[src/rtl/i2c_cmd_fifo_pkg.sv]
// Shared types for the camera command queue: field widths and the packed command entry.
package i2c_cmd_pkg;

  localparam int ADDR_W = 8;
  localparam int DATA_W = 16;
  localparam int COMP_W = 2;

  typedef struct packed {
    logic [ADDR_W-1:0] saddr;
    logic [DATA_W-1:0] sdata;
    logic              rgb;
    logic [COMP_W-1:0] compression;
    logic              trigger;
  } i2c_cmd_t;

  localparam int CMD_W = $bits(i2c_cmd_t);

endpackage

[src/rtl/i2c_cmd_fifo_if.sv]
// Command-queue bus: producer handshake, consumer handshake, and queue status/control.
interface i2c_cmd_fifo_if import i2c_cmd_pkg::*; #(parameter int DEPTH = 8);

  localparam int CNT_W = $clog2(DEPTH) + 1;

  logic [ADDR_W-1:0] in_saddr;
  logic [DATA_W-1:0] in_sdata;
  logic              in_rgb;
  logic [COMP_W-1:0] in_compression;
  logic              in_trigger;
  logic              in_valid;
  logic              in_ready;

  logic [ADDR_W-1:0] out_saddr;
  logic [DATA_W-1:0] out_sdata;
  logic              out_rgb;
  logic [COMP_W-1:0] out_compression;
  logic              out_trigger;
  logic              out_valid;
  logic              out_ready;

  logic              flush;
  logic              clr_overflow;
  logic              overflow;
  logic [CNT_W-1:0]  count;

  modport master (
    output in_saddr, in_sdata, in_rgb, in_compression, in_trigger, in_valid,
    output out_ready, flush, clr_overflow,
    input  in_ready, out_saddr, out_sdata, out_rgb, out_compression, out_trigger,
    input  out_valid, overflow, count
  );

  modport slave (
    input  in_saddr, in_sdata, in_rgb, in_compression, in_trigger, in_valid,
    input  out_ready, flush, clr_overflow,
    output in_ready, out_saddr, out_sdata, out_rgb, out_compression, out_trigger,
    output out_valid, overflow, count
  );

endinterface

[src/rtl/i2c_cmd_fifo_ctrl.sv]
// Queue bookkeeping: read/write pointers, occupancy, full/empty, sticky overflow and flush.
module i2c_cmd_fifo_ctrl #(
  parameter int DEPTH = 8,
  parameter int PTR_W = $clog2(DEPTH),
  parameter int CNT_W = PTR_W + 1
) (
  input  logic             clk,
  input  logic             reset_n,
  input  logic             in_valid,
  input  logic             out_ready,
  input  logic             flush,
  input  logic             clr_overflow,
  output logic             push_en,
  output logic [PTR_W-1:0] wr_ptr,
  output logic [PTR_W-1:0] rd_ptr,
  output logic [CNT_W-1:0] count,
  output logic             full,
  output logic             empty,
  output logic             overflow
);

  logic [PTR_W-1:0] wr_ptr_q, wr_ptr_d;
  logic [PTR_W-1:0] rd_ptr_q, rd_ptr_d;
  logic [CNT_W-1:0] count_q, count_d;
  logic             overflow_q, overflow_d;
  logic             pop_en;
  logic             drop;

  assign full     = (count_q == CNT_W'(DEPTH));
  assign empty    = (count_q == {CNT_W{1'b0}});
  assign wr_ptr   = wr_ptr_q;
  assign rd_ptr   = rd_ptr_q;
  assign count    = count_q;
  assign overflow = overflow_q;

  // Handshake qualification and next-state for pointers, count and overflow.
  always_comb begin
    push_en    = in_valid && !full && !flush;
    pop_en     = out_ready && !empty && !flush;
    drop       = in_valid && full;
    wr_ptr_d   = wr_ptr_q;
    rd_ptr_d   = rd_ptr_q;
    count_d    = count_q;
    overflow_d = overflow_q;

    if (flush) begin
      wr_ptr_d = {PTR_W{1'b0}};
      rd_ptr_d = {PTR_W{1'b0}};
      count_d  = {CNT_W{1'b0}};
    end else begin
      if (push_en) begin
        wr_ptr_d = wr_ptr_q + PTR_W'(1);
      end else begin
        wr_ptr_d = wr_ptr_q;
      end
      if (pop_en) begin
        rd_ptr_d = rd_ptr_q + PTR_W'(1);
      end else begin
        rd_ptr_d = rd_ptr_q;
      end
      case ({push_en, pop_en})
        2'b10:   count_d = count_q + CNT_W'(1);
        2'b01:   count_d = count_q - CNT_W'(1);
        default: count_d = count_q;
      endcase
    end

    // A dropped write beats a same-cycle clear; flush leaves the flag alone.
    if (!flush && drop) begin
      overflow_d = 1'b1;
    end else if (clr_overflow) begin
      overflow_d = 1'b0;
    end else begin
      overflow_d = overflow_q;
    end
  end

  // Bookkeeping registers.
  always_ff @(posedge clk or negedge reset_n) begin
    if (!reset_n) begin
      wr_ptr_q   <= {PTR_W{1'b0}};
      rd_ptr_q   <= {PTR_W{1'b0}};
      count_q    <= {CNT_W{1'b0}};
      overflow_q <= 1'b0;
    end else begin
      wr_ptr_q   <= wr_ptr_d;
      rd_ptr_q   <= rd_ptr_d;
      count_q    <= count_d;
      overflow_q <= overflow_d;
    end
  end

endmodule

[src/rtl/i2c_cmd_fifo.sv]
// First-word-fall-through camera command queue; owns the entry storage and field pack/unpack.
module i2c_cmd_fifo import i2c_cmd_pkg::*; #(
  parameter int DEPTH = 8
) (
  input  logic           clk,
  input  logic           reset_n,
  i2c_cmd_fifo_if.slave  bus
);

  localparam int PTR_W = $clog2(DEPTH);
  localparam int CNT_W = PTR_W + 1;

  i2c_cmd_t         mem_q [DEPTH];
  i2c_cmd_t         mem_d [DEPTH];
  i2c_cmd_t         in_cmd_s;
  i2c_cmd_t         head_s;
  logic             push_en_s;
  logic [PTR_W-1:0] wr_ptr_s;
  logic [PTR_W-1:0] rd_ptr_s;
  logic [CNT_W-1:0] count_s;
  logic             full_s;
  logic             empty_s;
  logic             overflow_s;

  i2c_cmd_fifo_ctrl #(.DEPTH(DEPTH)) u_ctrl (
    .clk          (clk),
    .reset_n      (reset_n),
    .in_valid     (bus.in_valid),
    .out_ready    (bus.out_ready),
    .flush        (bus.flush),
    .clr_overflow (bus.clr_overflow),
    .push_en      (push_en_s),
    .wr_ptr       (wr_ptr_s),
    .rd_ptr       (rd_ptr_s),
    .count        (count_s),
    .full         (full_s),
    .empty        (empty_s),
    .overflow     (overflow_s)
  );

  assign in_cmd_s = '{saddr:       bus.in_saddr,
                      sdata:       bus.in_sdata,
                      rgb:         bus.in_rgb,
                      compression: bus.in_compression,
                      trigger:     bus.in_trigger};

  // Head fields come straight from the array so a fresh entry is visible one cycle after its push.
  assign head_s              = mem_q[rd_ptr_s];
  assign bus.out_saddr       = head_s.saddr;
  assign bus.out_sdata       = head_s.sdata;
  assign bus.out_rgb         = head_s.rgb;
  assign bus.out_compression = head_s.compression;
  assign bus.out_trigger     = head_s.trigger;
  assign bus.out_valid       = !empty_s;
  assign bus.in_ready        = !full_s;
  assign bus.overflow        = overflow_s;
  assign bus.count           = count_s;

  // Storage write on an accepted push.
  always_comb begin
    mem_d = mem_q;
    if (push_en_s) begin
      mem_d[wr_ptr_s] = in_cmd_s;
    end else begin
      mem_d = mem_q;
    end
  end

  // Storage array; cleared on reset so the head reads zero while empty.
  always_ff @(posedge clk or negedge reset_n) begin
    if (!reset_n) begin
      for (int i = 0; i < DEPTH; i++) begin
        mem_q[i] <= '0;
      end
    end else begin
      mem_q <= mem_d;
    end
  end

endmodule

[src/flat_wrapper.sv]
// flat-port wrapper written by rule: the top's interface ports become plain ports
module i2c_cmd_fifo_flat import i2c_cmd_pkg::*;
#(
  parameter int DEPTH = 8
)
  (clk, reset_n, bus_in_saddr, bus_in_sdata, bus_in_rgb, bus_in_compression, bus_in_trigger, bus_in_valid, bus_out_ready, bus_flush, bus_clr_overflow, bus_in_ready, bus_out_saddr, bus_out_sdata, bus_out_rgb, bus_out_compression, bus_out_trigger, bus_out_valid, bus_overflow, bus_count);
  i2c_cmd_fifo_if #(.DEPTH(DEPTH)) bus_i ();
  input  logic clk;
  input  logic reset_n;
  input wire logic [$bits(bus_i.in_saddr)-1:0] bus_in_saddr;
  input wire logic [$bits(bus_i.in_sdata)-1:0] bus_in_sdata;
  input wire logic [$bits(bus_i.in_rgb)-1:0] bus_in_rgb;
  input wire logic [$bits(bus_i.in_compression)-1:0] bus_in_compression;
  input wire logic [$bits(bus_i.in_trigger)-1:0] bus_in_trigger;
  input wire logic [$bits(bus_i.in_valid)-1:0] bus_in_valid;
  input wire logic [$bits(bus_i.out_ready)-1:0] bus_out_ready;
  input wire logic [$bits(bus_i.flush)-1:0] bus_flush;
  input wire logic [$bits(bus_i.clr_overflow)-1:0] bus_clr_overflow;
  output wire logic [$bits(bus_i.in_ready)-1:0] bus_in_ready;
  output wire logic [$bits(bus_i.out_saddr)-1:0] bus_out_saddr;
  output wire logic [$bits(bus_i.out_sdata)-1:0] bus_out_sdata;
  output wire logic [$bits(bus_i.out_rgb)-1:0] bus_out_rgb;
  output wire logic [$bits(bus_i.out_compression)-1:0] bus_out_compression;
  output wire logic [$bits(bus_i.out_trigger)-1:0] bus_out_trigger;
  output wire logic [$bits(bus_i.out_valid)-1:0] bus_out_valid;
  output wire logic [$bits(bus_i.overflow)-1:0] bus_overflow;
  output wire logic [$bits(bus_i.count)-1:0] bus_count;
  assign bus_i.in_saddr = bus_in_saddr;
  assign bus_i.in_sdata = bus_in_sdata;
  assign bus_i.in_rgb = bus_in_rgb;
  assign bus_i.in_compression = bus_in_compression;
  assign bus_i.in_trigger = bus_in_trigger;
  assign bus_i.in_valid = bus_in_valid;
  assign bus_i.out_ready = bus_out_ready;
  assign bus_i.flush = bus_flush;
  assign bus_i.clr_overflow = bus_clr_overflow;
  assign bus_in_ready = bus_i.in_ready;
  assign bus_out_saddr = bus_i.out_saddr;
  assign bus_out_sdata = bus_i.out_sdata;
  assign bus_out_rgb = bus_i.out_rgb;
  assign bus_out_compression = bus_i.out_compression;
  assign bus_out_trigger = bus_i.out_trigger;
  assign bus_out_valid = bus_i.out_valid;
  assign bus_overflow = bus_i.overflow;
  assign bus_count = bus_i.count;
  i2c_cmd_fifo #(.DEPTH(DEPTH)) u_core (.clk(clk), .reset_n(reset_n), .bus(bus_i));
endmodule
[config.mk]
export PLATFORM = ihp-sg13g2
export DESIGN_NAME = i2c_cmd_fifo_flat
export DESIGN_NICKNAME = d
export VERILOG_FILES = /design/src/rtl/i2c_cmd_fifo_pkg.sv /design/src/rtl/i2c_cmd_fifo_if.sv /design/src/rtl/i2c_cmd_fifo_ctrl.sv /design/src/rtl/i2c_cmd_fifo.sv /design/src/flat_wrapper.sv
export SDC_FILE = /design/constraint.sdc
export NUM_CORES = 1
export LEC_CHECK = 0
export BUFFER_PORTS_ARGS = -buffer_cell sg13g2_buf_2
export CAP_MARGIN = 20
export CORE_MARGIN = 18
export CORE_UTILIZATION = 59
export CTS_CLUSTER_DIAMETER = 120
export CTS_CLUSTER_SIZE = 6
export DETAILED_ROUTE_END_ITERATION = 10
export GPL_TIMING_DRIVEN = 0
export PLACE_DENSITY = 0.78
export SYNTH_ARGS = -nofsm -noshare
export SYNTH_HDL_FRONTEND = slang
export SYNTH_SLANG_ARGS = --single-unit
export TNS_END_PERCENT = 10
[constraint.sdc]
create_clock -name clk -period 1.65 [get_ports clk]
set_clock_uncertainty 0.05 [all_clocks]
set_input_delay 0.2475 -clock clk [delete_from_list [all_inputs] [get_ports clk]]
set_output_delay 0.2475 -clock clk [all_outputs]
set_load 0.01 [all_outputs]
==> run summary, run 1 <==
* CP cell instances: buf_4, buf_8, mux4_1, mux2_1, buf_2
* multi-input gate area in the final layout: 7440 µm²
* vias in the first global route: 7067
* max capacitance violation total: 0
* Hold/Removal Path Class: input port to flip-flop
* pin slew with the least headroom to its limit: 257 ps
* layout filler cell count: 1212
* register bit total from synthesis: 235
* Syn-to-layout area delta: 18.7%
* Row Count: 48
* Worst Setup Start Kind: flip-flop
* CP max stage delay: 250 ps
* final setup fails: 0
* share of the clock period used by the worst path: 98.3%
* die height: 222 µm
* number of placed I/O pins: 69
* CTS H-tree lvls: 3
* first-pass detailed-route iteration total: 4
* pre-CTS setup slack: -659 ps
* number of slew-limit violations in the final report: 0
* reported leakage power: 841 nW
* total Metal4 wirelength after detailed routing: 751 µm
* post-route worst hold slack: 97.6 ps
* number of clock buffers inserted by TritonCTS: 49
* post-synthesis cell count: 691
* WL per Instance: 44.5 µm
* setup repair after global routing missed its margin: true
* TNS Setup: 0 ps
* CTS clk-pin slew, worst paths: 20 ps
* sort of element at the end of the critical path: primary output
* crit path time final: 1620 ps
* later-pin clock latency in the skew report: 300 ps
* clock root buffer: sg13g2_buf_8
* RD Place Congestion: 0.500
* count of synthesis-stage warnings from yosys: 1
* wire length on Metal3: 16.5 mm
* WP data arrival: 1320 ps
* All-Layer GR Usage: 10.6%
* leftover overflow at the end of global routing: 0
* antenna diode count: 0
* wl on Metal2: 21.8 mm
* share of cells above drive strength 1: 24.7%
* cell area after technology mapping: 20400 µm²
* Cell variety after synth: 34
* vias per cell: 7.43
* proportion of netlist area held by the largest area contributor: 56.4%
* Final Hold Viols: 0
* maximum vdd drop: 11.6 mV
* Tap Cells: 0
* largest cells by area after synthesis: sg13g2_dfrbpq_1 (56%), sg13g2_mux2_1 (22%), sg13g2_mux4_1 (10%)
* Die Area: 49300 µm²
* number of max-fanout violations in the final report: 0
* synthesized area per cell: 29.5 µm²
* Slew HR: 89.7%
* Storage cell area: 11500 µm²
* count of vias placed by the detailed router: 6518
* first-iteration detailed-routing DRC count: 418
* Critical Path RT: 1350 ps
* TritonCTS clock tree: done
* # DRC: 0
* setup ws final: 27.8 ps
* number of nets in the final layout: 911
* Top delay family on crit path: multiplexers
* Final Routed Wirelength: 39.0 mm
* number of buffers and inverters on the critical path: 3
* Initial Utilization: 60.7%
* Cell Pwr Density: 670 nW/µm²
* Syn Nets: 725
* Achievable Freq: 616 MHz
* horizontal die dimension: 222 µm
* core area: 33600 µm²
* detailed placer's ending HPWL: 28.7 mm
* number of routed nets with antenna violations: 0
* antenna violations before repair: 0
* # clock sinks: 235
* Max FO, Critical Path: 8
* outcome: completed
* sequential share of the synthesized area: 56.4%
* hold_buf cts: 0
* global-route wire length before repair: 57.9 mm
* number of buffers on the longest clock path: 3
* Critical Path Slowest Stage Cell: sg13g2_mux4_1
* post-synth top area cell: sg13g2_dfrbpq_1
* maximum number of pins on one net before global-route repair: 9
* type of the worst setup path: flip-flop to primary output
* count of buffers from port buffering: 38
cell usage in the layout, fill, tap and decap left out, types with 2 or more instances in the layout:
cell,n
sg13g2_mux2_1,245
sg13g2_nor2b_1,4
sg13g2_mux4_1,56
sg13g2_nand3_1,2
sg13g2_nor3_1,2
sg13g2_buf_2,65
sg13g2_nor3_2,2
sg13g2_dfrbpq_2,3
sg13g2_a221oi_1,2
sg13g2_nand2b_1,5
sg13g2_dfrbpq_1,232
sg13g2_nor2_1,7
sg13g2_buf_16,57
sg13g2_a21oi_1,4
sg13g2_inv_1,2
sg13g2_nor4_2,4
sg13g2_buf_1,69
sg13g2_mux2_2,8
sg13g2_buf_4,21
sg13g2_nor4_1,2
sg13g2_and3_1,2
sg13g2_nand2_1,5
sg13g2_o21ai_1,5
sg13g2_a21o_1,3
sg13g2_xor2_1,3
sg13g2_nand4_1,5
sg13g2_buf_8,53
flip-flops by register name (all words and copies together), names as in the netlist:
register,flops
u_core.u_ctrl.count,4
u_core.u_ctrl.rd_ptr,3
u_core.u_ctrl.overflow,1
u_core.u_ctrl.wr_ptr,3
u_core.mem_q,224
power by group:
part	total, mW	switching (mW)	internal, mW
clock network	5.71	1.80	3.91
logic	1.66	0.617	1.04
registers	8.86	0.248	8.62
total	16.2	2.66	13.6
path summary, 6_finish.rpt:
kind	start	to	slack [ps]	cells after the start
worst min-delay path	bus_clr_overflow	u_core.u_ctrl.overflow	100	3
max in group asynchronous	reset_n	u_core.mem_q[37]	430	5
worst max register to register	u_core.u_ctrl.count[1]	u_core.mem_q[205]	90	11
worst min register to register	u_core.u_ctrl.overflow	u_core.u_ctrl.overflow	250	2
worst max-delay path	u_core.u_ctrl.rd_ptr[0]	bus_out_trigger	30	5
min in group asynchronous	reset_n	u_core.mem_q[96]	340	2
cells in the mapped netlist:
cell / count
sg13g2_nor3_1: 2
sg13g2_nand2_1: 5
sg13g2_a221oi_1: 2
sg13g2_nand3_1: 2
sg13g2_or4_1: 1
sg13g2_mux2_1: 245
sg13g2_and3_1: 2
sg13g2_nand4_1: 5
sg13g2_o21ai_1: 5
sg13g2_buf_1: 19
sg13g2_buf_8: 16
sg13g2_xor2_1: 3
sg13g2_a21oi_1: 4
sg13g2_mux4_1: 56
sg13g2_buf_2: 27
sg13g2_buf_16: 13
sg13g2_nand2b_2: 1
sg13g2_a21o_1: 3
sg13g2_nor3_2: 2
sg13g2_buf_4: 6
sg13g2_a21oi_2: 1
sg13g2_nor4_2: 4
sg13g2_mux2_2: 8
sg13g2_a22oi_1: 1
sg13g2_inv_2: 1
sg13g2_nand2b_1: 5
sg13g2_and2_1: 1
sg13g2_nor4_1: 2
sg13g2_or2_1: 1
sg13g2_nand3b_1: 1
sg13g2_inv_1: 1
sg13g2_nor2b_1: 4
sg13g2_nor2_1: 7
sg13g2_dfrbpq_1: 235
area by class of cell:
| type | count | area share, % |
|---|---|---|
| flip-flops and latches | 235 | 47.6 |
| repair buffers | 137 | 6.86 |
| clock inverters | 2 | 0.0674 |
| multi-input cells | 373 | 30.7 |
| inverters | 2 | 0.0524 |
| plain buffers | 79 | 6.37 |
| clock buffers | 49 | 8.37 |
tightest hold or removal path, stage by stage:
cell and delay, ps:
sg13g2_buf_2 50, sg13g2_nand2b_1 60, sg13g2_o21ai_1 50
what timing repair did:
item                                    CTS  global route
hold endpoints to repair                  0             0
resized for setup                       112            19
pin swaps                                 3             3
setup buffers                             1            13
endpoints found under the setup margin  227           153
cloned                                    0             0
stage by stage:
step                cells  cell area, µm²  power, mW  util [%]
CTS                   864           24000       16.2      71.3
floorplan             691           20400       9.93         -
global route          877           24200       16.6      72.0
global placement      729           20700       10.4      61.7
detailed placement    814           21400       10.5      63.6
finish                877           24200       16.2      72.0
routing by layer:
layer	vias up	part of all wire, %	track usage (%)
Metal1	3176	-	-
Metal2	3224	56	27.2
Metal4	0	1.9	0.223
Metal3	118	42	16.0
Metal5	-	0	0
logic make-up after synthesis:
kind of cell | share of synthesized area (%)
compound gates | 0.853
xor+xnor | 0.213
mux | 33.0
buf+inv | 7.10
simple gates | 2.38
flops | 56.4
No activity file was read; power rests on OpenSTA's default activity.
==> run 2: changes to the inputs <==
CORE_MARGIN = not set   (was 18)
clock period = 2 ns   (was 1.65 ns; I/O delays follow)
==> run 2 against run 1 <==
  * Critical path type unchanged
  * Highest routed layer is now Metal5
  * Utilization is 1.9 points lower
  * Global-route usage hardly changed
  * Critical endpoint unchanged
  * Combinational power is 21% lower
==> run summary, run 2 (synthesis gave the netlist of run 1 again) <==
* count of buffers from port buffering: 38
* maximum vdd drop: 5.78 mV
* number of buffers on the longest clock path: 3
* # clock sinks: 235
* TritonCTS clock tree: done
* sort of element at the end of the critical path: primary output
* Hold/Removal Path Class: input port to flip-flop
* Hold Path End: u_core.u_ctrl.overflow
* Row Count: 48
* antenna violations before repair: 0
* horizontal die dimension: 221 µm
* CTS H-tree lvls: 3
* max capacitance violation total: 0
* type of the worst setup path: flip-flop to primary output
* hold_buf cts: 0
* Storage cell area: 11500 µm²
* vias in the first global route: 7042
* Slew HR: 86.5%
* layout filler cell count: 1274
* Die Area: 48800 µm²
* first-iteration detailed-routing DRC count: 275
* number of flip-flops in the largest register: 224
* setup ws final: 93.0 ps
* leftover overflow at the end of global routing: 0
* fin util: 70.2%
* share of cells above drive strength 1: 23.9%
* instance count along the most critical hold path: 3
* maximum number of pins on one net before global-route repair: 9
* final setup fails: 0
* multi-input gate area in the final layout: 7440 µm²
* Cell Pwr Density: 565 nW/µm²
* Initial Utilization: 60.7%
* CP cell instances: buf_1, buf_2, buf_8, buf_2, buf_4, mux4_1, mux2_1, buf_2
* number of clock buffers inserted by TritonCTS: 49
* cell total after placement: 814
* Worst Setup Start Kind: flip-flop
* Final Non-Filler Cells: 865
* Syn-to-layout area delta: 15.6%
* core area: 33600 µm²
* Critical Path RT: 1650 ps
* clock root buffer: sg13g2_buf_8
* count of vias placed by the detailed router: 6433
* number of max-fanout violations in the final report: 0
* Final Hold Viols: 0
* WP data arrival: 1560 ps
* RD Place Congestion: 0.504
* number of placed I/O pins: 69
* antenna diode count: 0
* Setup Fix Bufs, Post-CTS: 0
* first-pass detailed-route iteration total: 4
* FF-to-FF End: u_core.mem_q[35]
* share of the clock period used by the worst path: 95.3%
* number of nets in the final layout: 899
* number of slew-limit violations in the final report: 0
* Tot Pwr: 13.3 mW
* outcome: completed
* setup repair after global routing missed its margin: false
* # DRC: 0
* CTS clk-pin slew, worst paths: 20 ps
* Hold Startpoint: bus_clr_overflow
* pin slew with the least headroom to its limit: 338 ps
* global-route wire length before repair: 57.1 mm
* Max FO, Critical Path: 8
* WL per Instance: 44.6 µm
* register with the most flip-flops: u_core.mem_q
* commonest non-fill, non-tap cell in the layout: sg13g2_mux2_1
* CP max stage delay: 190 ps
* design area: 23600 µm²
* All-Layer GR Usage: 10.5%
* vias per cell: 7.44
* die height: 221 µm
* register-to-register setup slack: 120 ps
* Final Routed Wirelength: 38.6 mm
* most frequent cells in the layout: sg13g2_mux2_1 (245), sg13g2_dfrbpq_1 (235), sg13g2_buf_2 (93), sg13g2_buf_1 (64), sg13g2_mux4_1 (56)
* pre-CTS setup slack: -380 ps
* number of routed nets with antenna violations: 0
* Critical Path Slowest Stage Cell: sg13g2_buf_4
* post-route worst hold slack: 146 ps
* later-pin clock latency in the skew report: 300 ps
* Tap Cells: 0
* Post-Place Cell Area: 21400 µm²
* TNS Setup: 0 ps
* start of the worst register-to-register path: u_core.u_ctrl.count[1]
* cell seen most often among critical-path stages: sg13g2_buf_2
* detailed placer's ending HPWL: 29.0 mm
* crit path time final: 1910 ps
* Achievable Freq: 524 MHz
* number of cell instances on the worst register-to-register path: 11
* reported leakage power: 861 nW
[run 2: cell count changes in the layout (fill, tap and decap cells not counted), sizes merged]
| cell | before | now |
|---|---|---|
| buf | 265 | 253 |
[run 2: worst max-delay path by stage]
stage	startpoint	end	slack [ps]	depth (start not counted)
floorplan	u_core.u_ctrl.rd_ptr[0]	bus_out_compression[1]	700	5
global placement	reset_n	u_core.mem_q[128]	-1200	1
detailed placement	bus_in_valid	u_core.mem_q[50]	-380	11
CTS	u_core.u_ctrl.rd_ptr[1]	bus_out_trigger	1	8
global route	u_core.u_ctrl.rd_ptr[0]	bus_out_rgb	3	8
finish	u_core.u_ctrl.rd_ptr[1]	bus_out_trigger	90	8
[run 2: worst max-delay path, delay by kind of cell, from the launching register on]
family | cells | cell delay (ps)
DFF | 1 | 170
buffers and inverters | 6 | 810
muxes | 2 | 300
[run 2: layout make-up]
cell class / instances / area share [%]
clock buffers: 49 / 8.59
inverters: 2 / 0.0539
flip-flops and latches: 235 / 48.8
repair buffers: 123 / 4.80
clock inverters: 2 / 0.0692
multi-input cells: 373 / 31.6
plain buffers: 81 / 6.11
[run 2: per-layer routing]
metal | global-route usage (%) | vias to the layer above | wire, µm
Metal5 | 0 | - | 6
Metal4 | 0.621 | 4 | 1220
Metal3 | 16.1 | 114 | 16700
Metal2 | 26.5 | 3165 | 20600
Metal1 | - | 3150 | -
[run 2: what timing repair did]
item | 4_1_cts | 5_1_grt
pin swaps | 0 | 0
resized for setup | 38 | 18
setup endpoints to repair | 155 | 135
[run 2: power breakdown]
| part | internal (mW) | switching [mW] |
|---|---|---|
| logic | 0.813 | 0.495 |
| clock network | 3.23 | 1.47 |
| registers | 7.11 | 0.207 |
| total | 11.1 | 2.18 |
==> run 3: changes to the inputs <==
clock period = 2.1 ns   (was 2 ns; I/O delays follow)
==> run 3 against run 2 <==
  * Combinational power decreased by 5%
  * Total power down 4.8%
  * Non-clock buffer count did not move
  * Global-route usage barely moved
  * Sequential share of layout area increased by 0.16 points
  * Via count fell by 0.58%
  * Sequential cell count stayed put
  * Final area down 0.32%
  * Die area stayed put
  * Register-to-register slack worse by 30 ps
  * Wire length down 0.11%
  * Clock-buffer cell count did not move
  * Highest routed layer is now Metal4
==> run summary, run 3 (synthesis gave the netlist of run 1 again) <==
* # DRC: 0
* first-pass detailed-route iteration total: 4
* maximum vdd drop: 5.51 mV
* TritonCTS clock tree: done
* setup ws final: 93.6 ps
* CP cell instances: buf_8, buf_1, nor3_2, a21o_1, buf_8, nor3_2, buf_8, buf_2, buf_8, buf_1, mux2_1
* number of clock buffers inserted by TritonCTS: 49
* count of vias placed by the detailed router: 6396
* Initial Utilization: 60.7%
* CP max stage delay: 280 ps
* antenna violations before repair: 0
* Die Area: 48800 µm²
* RD Place Congestion: 0.504
* type of the worst setup path: flip-flop to flip-flop
* detailed placer's ending HPWL: 29.0 mm
* register-to-register setup slack: 90 ps
* number of cell instances on the worst register-to-register path: 11
* vias per cell: 7.39
* Setup Fix Bufs, Post-CTS: 0
* start of the worst register-to-register path: u_core.u_ctrl.count[1]
* final setup fails: 0
* number of slew-limit violations in the final report: 0
* Hold Startpoint: bus_clr_overflow
* antenna diode count: 0
* Tot Pwr: 12.7 mW
* Critical Path RT: 2230 ps
* number of buffers on the longest clock path: 3
* FF-to-FF End: u_core.mem_q[120]
* horizontal die dimension: 221 µm
* number of placed I/O pins: 69
* All-Layer GR Usage: 10.5%
* Cell Pwr Density: 540 nW/µm²
* hold_buf cts: 0
* Worst Setup Start Kind: flip-flop
* CTS H-tree lvls: 3
* first-iteration detailed-routing DRC count: 326
* WL per Instance: 44.6 µm
* maximum number of pins on one net before global-route repair: 9
* count of buffers from port buffering: 38
* cts repair resizes: 25
* pin slew with the least headroom to its limit: 392 ps
* leftover overflow at the end of global routing: 0
* share of the clock period used by the worst path: 95.5%
* number of routed nets with antenna violations: 0
* Hold Path End: u_core.u_ctrl.overflow
* cell seen most often among critical-path stages: sg13g2_buf_8
* crit path time final: 2010 ps
* global-route wire length before repair: 57.2 mm
* Top delay family on crit path: buffers and inverters
* WP data arrival: 2130 ps
* # clock sinks: 235
* Syn-to-layout area delta: 15.2%
* number of max-fanout violations in the final report: 0
* Tap Cells: 0
* Final Routed Wirelength: 38.5 mm
* commonest non-fill, non-tap cell in the layout: sg13g2_mux2_1
* Row Count: 48
* CTS clk-pin slew, worst paths: 20 ps
* number of buffers and inverters on the critical path: 7
* die height: 221 µm
* setup repair after global routing missed its margin: false
* number of flip-flops in the largest register: 224
* max capacitance violation total: 0
* pre-CTS setup slack: -295 ps
* Final Hold Viols: 0
* outcome: completed
* instance count along the most critical hold path: 3
* vias in the first global route: 7030
* register with the most flip-flops: u_core.mem_q
* Hold/Removal Path Class: input port to flip-flop
* core area: 33600 µm²
* Critical Path Slowest Stage Cell: sg13g2_buf_1
* later-pin clock latency in the skew report: 300 ps
* share of cells above drive strength 1: 22.5%
* number of nets in the final layout: 899
* reported leakage power: 862 nW
* most frequent cells in the layout: sg13g2_mux2_1 (245), sg13g2_dfrbpq_1 (235), sg13g2_buf_2 (86), sg13g2_buf_1 (76), sg13g2_mux4_1 (56)
* Max FO, Critical Path: 8
* Slew HR: 84.4%
* clock root buffer: sg13g2_buf_8
* sort of element at the end of the critical path: flip-flop
* Achievable Freq: 498 MHz
## run 3: changes by cell type in the layout (fill, tap and decap cells not counted)
cell / before / now
sg13g2_buf_8: 29 / 26
sg13g2_buf_1: 64 / 76
sg13g2_buf_4: 14 / 12
sg13g2_buf_2: 93 / 86
## run 3: worst max-delay path by stage
stage	from	slack, ps	cells past startpoint	end
final	u_core.u_ctrl.count[1]	90	11	u_core.mem_q[120]
after floorplan	u_core.u_ctrl.rd_ptr[0]	790	5	bus_out_compression[1]
after detailed placement	bus_in_valid	-300	11	u_core.mem_q[50]
after global placement	reset_n	-1120	1	u_core.mem_q[128]
after CTS	u_core.u_ctrl.rd_ptr[1]	10	8	bus_out_sdata[15]
after global routing	u_core.u_ctrl.count[1]	4	11	u_core.mem_q[121]
## run 3: layout make-up
| class | count | area (µm²) |
|---|---|---|
| clock buffer | 49 | 2030 |
| multi-input combinational | 373 | 7440 |
| timing repair buffer | 123 | 1060 |
| fill | 1285 | 10100 |
| buffer | 81 | 1440 |
| clock inverter | 2 | 16.3 |
| inverter | 2 | 12.7 |
| sequential | 235 | 11500 |
## run 3: metrics by stage
stage | hold WS (ps) | TNS (ps) | instance area (µm²) | util [%] | cells
2_1_floorplan | 242 | 0 | 20400 | - | 691
3_3_place_gp | 236 | -245710 | 20700 | 61.7 | 729
3_5_place_dp | 231 | -22660 | 21400 | 63.6 | 814
4_1_cts | 138 | 0 | 23500 | 69.8 | 865
5_1_grt | 149 | 0 | 23500 | 69.9 | 865
6_report | 162 | 0 | 23500 | 69.9 | 865
## run 3: where the power goes
part | switching (mW) | internal, mW
Clock | 1.40 | 3.07
Sequential | 0.196 | 6.77
Combinational | 0.473 | 0.771
## run 3: layer usage
metal   up-vias  global-route usage, %  wire length, µm  part of all wire, %
Metal4        0                  0.585             1240                  3.2
Metal1     3150                      -                -                    -
Metal5        -                      0                0                    0
Metal3      113                   16.2            16600                   43
Metal2     3133                   26.4            20700                   54
## run 3: worst min-delay path, cell delays in order
cell,delay [ps]
sg13g2_buf_2,50
sg13g2_nand2b_1,60
sg13g2_o21ai_1,40
